--- src/rtl/reg_write_arbiter.sv ---
// Shared-register write arbiter: round-robin grant among NREQ requesters.
// Each grant lasts one cycle and is followed by one cool-down cycle.
module reg_write_arbiter #(
  parameter int unsigned NREQ = 4,
  parameter int unsigned DW   = 4
) (
  input  logic               Clk,
  input  logic               Rst,
  input  logic [NREQ-1:0]    Req,
  input  logic [NREQ*DW-1:0] Wr_Data,
  output logic [NREQ-1:0]    Gnt,
  output logic [DW-1:0]      Q,
  output logic               Q_valid,
  output logic               Busy,
  output logic [7:0]         Wr_Count
);

  localparam int unsigned IW = (NREQ > 1) ? $clog2(NREQ) : 1;

  typedef enum logic [1:0] {IDLE, GRANT, COOL} state_t;

  state_t            state, state_nxt;
  logic [IW-1:0]     last, last_nxt;
  logic [IW-1:0]     win, win_nxt;
  logic [IW-1:0]     rr_idx;
  logic              rr_hit;
  logic [NREQ-1:0]   gnt_nxt;
  logic [DW-1:0]     q_nxt;
  logic              q_valid_nxt;
  logic              busy_nxt;
  logic [7:0]        cnt_nxt;
  logic [DW-1:0]     slice [NREQ];
  int unsigned       cand;

  always_comb begin
    for (int i = 0; i < int'(NREQ); i++) begin
      slice[i] = Wr_Data[i*int'(DW) +: DW];
    end
  end

  // Round-robin search starting one past the most recent winner
  always_comb begin
    rr_hit = 1'b0;
    rr_idx = last;
    cand   = 0;
    for (int unsigned k = 1; k <= NREQ; k++) begin
      cand = (32'(last) + k) % NREQ;
      if (!rr_hit && Req[IW'(cand)]) begin
        rr_hit = 1'b1;
        rr_idx = IW'(cand);
      end
    end
  end

  always_comb begin
    state_nxt   = state;
    gnt_nxt     = '0;
    q_nxt       = Q;
    q_valid_nxt = Q_valid;
    cnt_nxt     = Wr_Count;
    last_nxt    = last;
    win_nxt     = win;
    case (state)
      IDLE: begin
        if (rr_hit) begin
          gnt_nxt   = NREQ'(1) << rr_idx;
          win_nxt   = rr_idx;
          state_nxt = GRANT;
        end
      end
      // Grant is committed: write happens even if the winner dropped Req
      GRANT: begin
        q_nxt       = slice[win];
        q_valid_nxt = 1'b1;
        cnt_nxt     = Wr_Count + 8'd1;
        last_nxt    = win;
        state_nxt   = COOL;
      end
      COOL:    state_nxt = IDLE;
      default: state_nxt = IDLE;
    endcase
    busy_nxt = (state_nxt != IDLE);
  end

  always_ff @(posedge Clk) begin
    if (Rst) begin
      state    <= IDLE;
      Gnt      <= '0;
      Q        <= '0;
      Q_valid  <= 1'b0;
      Busy     <= 1'b0;
      Wr_Count <= '0;
      last     <= IW'(NREQ - 1);
      win      <= '0;
    end else begin
      state    <= state_nxt;
      Gnt      <= gnt_nxt;
      Q        <= q_nxt;
      Q_valid  <= q_valid_nxt;
      Busy     <= busy_nxt;
      Wr_Count <= cnt_nxt;
      last     <= last_nxt;
      win      <= win_nxt;
    end
  end

endmodule

--- config.mk ---
export PLATFORM = asap7
export DESIGN_NAME = reg_write_arbiter
export DESIGN_NICKNAME = d
export VERILOG_FILES = /design/src/rtl/reg_write_arbiter.sv
export SDC_FILE = /design/constraint.sdc
export NUM_CORES = 1
export LEC_CHECK = 0
export BUFFER_PORTS_ARGS = -buffer_cell BUFx2_ASAP7_75t_R
export CORE_ASPECT_RATIO = 0.5
export CORE_UTILIZATION = 57
export CORNER = BC
export CTS_CLUSTER_DIAMETER = 15
export DETAILED_ROUTE_END_ITERATION = 8
export PLACE_DENSITY = 0.86
export SYNTH_ARGS = -nofsm -noshare
export SYNTH_HDL_FRONTEND = slang
export SYNTH_SLANG_ARGS = --single-unit
--- constraint.sdc ---
# times in ps, capacitances in fF
create_clock -name Clk -period 260 [get_ports Clk]
set_input_delay 52 -clock Clk [delete_from_list [all_inputs] [get_ports Clk]]
set_output_delay 52 -clock Clk [all_outputs]
set_load 3 [all_outputs]
==> results.sh, run 1 <==
export IMPL_die_height_um=6.04
export IMPL_synth_flop_cell="DFFHQNx1"
export IMPL_n_antenna_cell=0
export IMPL_power_density_nw_per_um2=14300
export IMPL_vias=1340
export IMPL_yosys_area_top_type="DFFHQNx1"
export IMPL_peakVddDrop_v=0.00355
export IMPL_synth_top_area_share_pct=37.6
export IMPL_insertion_delay_ps=36
export IMPL_synth_area_leaders="DFFHQNx1 (38%), INVx1 (8.2%), OA211x2 (6.3%)"
export IMPL_yosys_warnings=1
export IMPL_setup_violations=0
export IMPL_synthToLayoutAreaGrowth_pct=19.1
export IMPL_drive_above_1_share_pct=38.9
export IMPL_period_share_pct=68.1
export IMPL_clk_path_buf_depth=2
export IMPL_endpoint_kind="primary output"
export IMPL_syn_inst=155
export IMPL_hpwlAfterDp_um=265
export IMPL_cts_tree="done"
export IMPL_stdcell_area_um2=22.1
export IMPL_wl_um=317
export IMPL_post_route_min_period_ps=177
export IMPL_root_buffer="BUFx2"
export IMPL_crit_required_ps=208
export IMPL_fp_coreArea_um2=30.4
export IMPL_post_route_util_pct=72.8
export IMPL_fin_tns_setup_ps=0
export IMPL_grt_max_degree=19
export IMPL_syn_num_nets=177
export IMPL_min_path_type="input port to register"
export IMPL_crit_fanout=5
export IMPL_maxSlewViolCount=0
export IMPL_p_leak_nw=13.5
export IMPL_fmax_ghz=5.65
export IMPL_outcome="complete, no violations"
export IMPL_worst_path_buf_inv=2
export IMPL_holdBufCountCts=0
export IMPL_yosysSeqAreaShare_pct=37.6
export IMPL_power_w=0.000316
export IMPL_yosys_register_bits=24
export IMPL_row_count=14
export IMPL_drt_pass1_iterations=4
export IMPL_fin_worst_skew_ps=3.14
export IMPL_post_drt_wl_per_cell_um=1.43
export IMPL_grt_pass1_wl_um=526
export IMPL_finalNetCount=216
export IMPL_cts_setup_buffers=0
export IMPL_numCtsBuffers=3
export IMPL_viasPerCell=6.06
export IMPL_clock_sinks=24
export IMPL_crit_chain="INVx1 -> BUFx2"
export IMPL_worstMarginPinSlew_ps=115
export IMPL_synth_distinct_cells=31
export IMPL_async_flop_share_pct=0
export IMPL_track_usage_pct=6.77
export IMPL_start_util_pct=61.1
export IMPL_rsz0062_at_grt="no"
export IMPL_syn_area_um2=18.6
export IMPL_die_w_um=10.1
export IMPL_die_area_um2=60.8
export IMPL_io_pins=40
export IMPL_drt_iter0_markers=28
export IMPL_cpMaxStageDelayCell="DFFHQNx1"
export IMPL_path_class="register to primary output"
export IMPL_critPathLaunchType="register"
export IMPL_hold_violations=0
export IMPL_drtAntennaViolNets=0
export IMPL_placed_area_um2=21.8
export IMPL_io_buffers=39
export IMPL_max_slew_margin_pct=64.1
export IMPL_cp_arrival_ps=125
export IMPL_drc=0
export IMPL_htreeDepth=1
export IMPL_cts_resized_gates=0
export IMPL_grt_overflow_total=0
export IMPL_critPathTopFamily="flip-flops"
export IMPL_slowest_delay_ps=53
export IMPL_grt_pass1_vias=1300
export IMPL_clkSlewWorstSetupHoldPaths_ps=29
export IMPL_cap_violations=0
export IMPL_gp_congestion=0.527
export IMPL_synth_avg_cell_area_um2=0.120
-- logic make-up (layout without fill, tap and decap cells) --
logic type / count (synthesis) / after routing / share of synthesized area [%]
and+or+nand+nor: 52 / 52 / 27.8
AOI/OAI and AO/OA: 36 / 36 / 21.7
DFF: 24 / 24 / 37.6
buffers and inverters: 41 / 79 / 11.1
xor gates and xnor gates: 2 / 2 / 1.73
-- power by group --
part / internal, W / total (W) / switching [W]
clock network: 0.0000250 / 0.0000660 / 0.0000409
logic: 0.0000427 / 0.0000833 / 0.0000406
registers: 0.000154 / 0.000167 / 0.0000133
total: 0.000222 / 0.000316 / 0.0000948
-- cell usage after synthesis (2+ instances only) --
master    number
AND2x2         4
DFFHQNx1      24
INVx1         35
NOR2x1         6
OAI21x1        3
OR3x1          4
OR4x1          2
XNOR2x2        2
NOR3x1         2
BUFx2          3
OA211x2       10
AOI21x1        3
NAND2x1       12
AO21x1        10
AND3x1        13
AND3x2         2
OA21x2         6
-- per-stage QoR --
step	std cells	hold WS [ps]	setup slack (ps)
CTS	221	24.0	82.7
finish	221	24.1	83.0
floorplan	155	35.0	107
detailed placement	217	36.5	63.4
global placement	217	36.3	66.7
global route	221	22.9	77.1
-- registers in the layout, indices dropped and copies added (netlist names) --
name / flops
Busy: 1
Gnt: 4
Q: 4
Q_valid: 1
Wr_Count: 8
last: 2
state: 2
win: 2
-- path summary, 6_finish.rpt --
check / startpoint / to / slack, ps / cells past startpoint
max reg2reg: state[0] / Wr_Count[0] / 95 / 4
min reg2reg: Q_valid / Q_valid / 37 / 1
max: Wr_Count[2] / Wr_Count[2] / 83 / 2
min: Rst / Q_valid / 24 / 2
-- worst register-to-register path, stage delays in order (launching register included) --
cell and delay [ps]:
DFFHQNx1 55, INVx1 25, NAND2x1 36, XNOR2x2 29, AND2x2 14
-- cells in the final DEF, fill, tap and decap left out, types with 2 or more instances in the layout --
master    instances
NOR3x1            2
AND3x2            2
DFFHQNx1         24
XNOR2x2           2
BUFx2            42
AO21x1           10
OAI21x1           3
OA211x2          10
INVx1            35
AND3x1           13
OR3x1             4
OA21x2            6
AND2x2            4
AOI21x1           3
OR4x1             2
NOR2x1            6
NAND2x1          12
-- layout make-up --
class                   count  area (um^2)
inverters                  36         1.62
clock buffers               4        0.335
repair buffers             39         2.84
multi-input cells          90         9.52
well taps                  28        0.816
flip-flops and latches     24         7.00
fillers                   184         8.28
-- metal layers --
metal  track usage (%)  wire (um)  up-vias  share of wire, %
M1                   -          -      582                 -
M2                14.8        132      667                42
M3                12.4        135       79                43
M4                3.98         41       12                13
M5                1.87          8        0               2.5
M6                   0          0        0                 0
M7                   0          0        -                 0
Power figures use the tool's default switching activity.
==> run 2, diff against run 1 <==
--- a/config.mk
+++ b/config.mk
@@ -7,11 +7,11 @@
 export LEC_CHECK = 0
 export BUFFER_PORTS_ARGS = -buffer_cell BUFx2_ASAP7_75t_R
 export CORE_ASPECT_RATIO = 0.5
-export CORE_UTILIZATION = 57
+export CORE_UTILIZATION = 47
 export CORNER = BC
 export CTS_CLUSTER_DIAMETER = 15
 export DETAILED_ROUTE_END_ITERATION = 8
-export PLACE_DENSITY = 0.86
+export PLACE_DENSITY = 0.76
 export SYNTH_ARGS = -nofsm -noshare
 export SYNTH_HDL_FRONTEND = slang
 export SYNTH_SLANG_ARGS = --single-unit
==> constraint.sdc (replaced) <==
# times in ps, capacitances in fF
create_clock -name Clk -period 160 [get_ports Clk]
set_input_delay 32 -clock Clk [delete_from_list [all_inputs] [get_ports Clk]]
set_output_delay 32 -clock Clk [all_outputs]
set_load 3 [all_outputs]
==> results.sh, run 2 (same netlist as run 1, synthesis figures left out) <==
export IMPL_grt_overflow_total=0
export IMPL_crit_chain="INVx2 -> BUFx2"
export IMPL_period_share_pct=96.1
export IMPL_viasPerCell=5.88
export IMPL_track_usage_pct=6.06
export IMPL_drtAntennaViolNets=0
export IMPL_worstMarginPinSlew_ps=53.2
export IMPL_maxSlewViolCount=0
export IMPL_post_route_min_period_ps=154
export IMPL_r2r_start="Wr_Count[2]"
export IMPL_wl_um=322
export IMPL_worst_path_buf_inv=2
export IMPL_holdBufCountCts=0
export IMPL_r2r_cells=4
export IMPL_drc=0
export IMPL_rrSetupSlack_ps=10
export IMPL_post_drt_wl_per_cell_um=1.38
export IMPL_die_height_um=6.45
export IMPL_crit_fanout=5
export IMPL_slowest_delay_ps=56
export IMPL_fp_coreArea_um2=38.3
export IMPL_n_antenna_cell=0
export IMPL_power_density_nw_per_um2=22700
export IMPL_die_w_um=10.9
export IMPL_grt_pass1_wl_um=554
export IMPL_die_area_um2=70.2
export IMPL_numCtsBuffers=3
export IMPL_htreeDepth=1
export IMPL_fin_worst_skew_ps=4.46
export IMPL_hold_start="Rst"
export IMPL_min_path_cells=3
export IMPL_p_leak_nw=14.5
export IMPL_reg_top3="Wr_Count x8, Gnt x4, Q x4"
export IMPL_clkSlewWorstSetupHoldPaths_ps=31
export IMPL_insertion_delay_ps=38
export IMPL_outcome="complete, no violations"
export IMPL_max_slew_margin_pct=83.4
export IMPL_crit_cells=2
export IMPL_synthToLayoutAreaGrowth_pct=24.1
export IMPL_hpwlAfterDp_um=270
export IMPL_r2r_end="Wr_Count[7]"
export IMPL_holdPathEnd="Q_valid"
export IMPL_start_util_pct=48.6
export IMPL_vias=1377
export IMPL_finalNetCount=225
export IMPL_cap_violations=0
export IMPL_io_pins=40
export IMPL_cp_arrival_ps=122
export IMPL_final_cell_mix="BUFx2 (42), INVx1 (34), DFFHQNx1 (23), AND3x1 (13), NAND2x1 (12)"
export IMPL_setup_violations=0
export IMPL_top_register="Wr_Count"
export IMPL_clk_path_buf_depth=2
export IMPL_fmax_ghz=6.50
export IMPL_path_class="register to primary output"
export IMPL_rsz0062_at_grt="no"
export IMPL_drive_above_1_share_pct=42.6
export IMPL_cpMaxStageDelayCell="DFFHQNx2"
export IMPL_drt_pass1_iterations=3
export IMPL_drt_iter0_markers=29
export IMPL_whs_ps=14.0
export IMPL_largest_register_ffs=8
export IMPL_root_buffer="BUFx2"
export IMPL_fin_tns_setup_ps=0
export IMPL_critPathTopFamily="flip-flops"
export IMPL_min_path_type="input port to register"
export IMPL_grt_pass1_vias=1340
export IMPL_layout_commonest_cell="BUFx2"
export IMPL_clock_sinks=24
export IMPL_row_count=16
export IMPL_hold_violations=0
export IMPL_crit_required_ps=128
export IMPL_fillerInstances=231
export IMPL_cts_tree="done"
export IMPL_endpoint_kind="primary output"
export IMPL_peakVddDrop_v=0.00714
export IMPL_grt_max_degree=19
export IMPL_io_buffers=39
export IMPL_critPathLaunchType="register"
export IMPL_gp_congestion=0.544
-- run 2: cell count changes in the layout (fill, tap and decap cells not counted) --
cell	before	now
BUFx3	0	9
DFFHQNx1	24	23
DFFHQNx2	0	1
INVx1	35	34
INVx2	0	1
-- run 2: cell type report --
| cell class | count | area, um^2 | share of cell area (%) |
|---|---|---|---|
| inverter | 36 | 1.63 | 7.08 |
| timing repair buffer | 48 | 3.63 | 15.7 |
| tap | 32 | 0.933 | 4.05 |
| sequential | 24 | 7.01 | 30.4 |
| multi-input combinational | 90 | 9.52 | 41.3 |
| clock buffer | 4 | 0.335 | 1.45 |
-- run 2: metal layers --
metal  routed length (um)  track usage [%]  up-vias  share of wire, %
M7                      0                0        -                 0
M6                      0                0        0                 0
M5                     12             2.36        0               3.7
M4                     37             3.33       19                11
M3                    138             10.6       85                43
M2                    134             13.5      674                42
M1                      -                -      599                 -
-- run 2: power breakdown --
part | leakage [nW] | internal, W | switching [W]
Sequential | 3.89 | 0.000250 | 0.0000123
Clock | 0.217 | 0.0000407 | 0.0000691
Combinational | 10.4 | 0.0000753 | 0.0000757
-- run 2: per-stage QoR --
| step | power, W | setup WS [ps] | area, um^2 | util [%] | cells |
|---|---|---|---|---|---|
| global route | 0.000540 | 1.41 | 23.1 | 60.3 | 234 |
| global placement | 0.000422 | 11.3 | 22.7 | 59.3 | 230 |
| detailed placement | 0.000423 | 10.1 | 22.7 | 59.3 | 230 |
| floorplan | 0.000385 | 7.11 | 18.6 | - | 155 |
| CTS | 0.000525 | 1.71 | 22.9 | 60.0 | 233 |
| finish | 0.000523 | 6.18 | 23.1 | 60.3 | 234 |
-- run 2: worst max-delay path by stage --
stage / from / to / slack, ps
after floorplan: state[0] / Wr_Count[0] / 7
after global placement: Wr_Count[4] / Wr_Count[7] / 11
final: Wr_Count[2] / Wr_Count[2] / 6
after detailed placement: Req[1] / win[1] / 10
after global routing: Wr_Count[0] / Wr_Count[0] / 1
after CTS: Wr_Count[2] / Wr_Count[2] / 2
-- run 2: tightest hold or removal path: cells and delay by family --
kind                   cells  cell delay (ps)
AO/OA/AOI/OAI              1                6
buffers and inverters      2               25
-- run 2: timing repair --
| item | in CTS | in global routing |
|---|---|---|
| gates resized for setup | 0 | 2 |
| setup buffers | 0 | 1 |
| setup endpoints to repair | 1 | 2 |
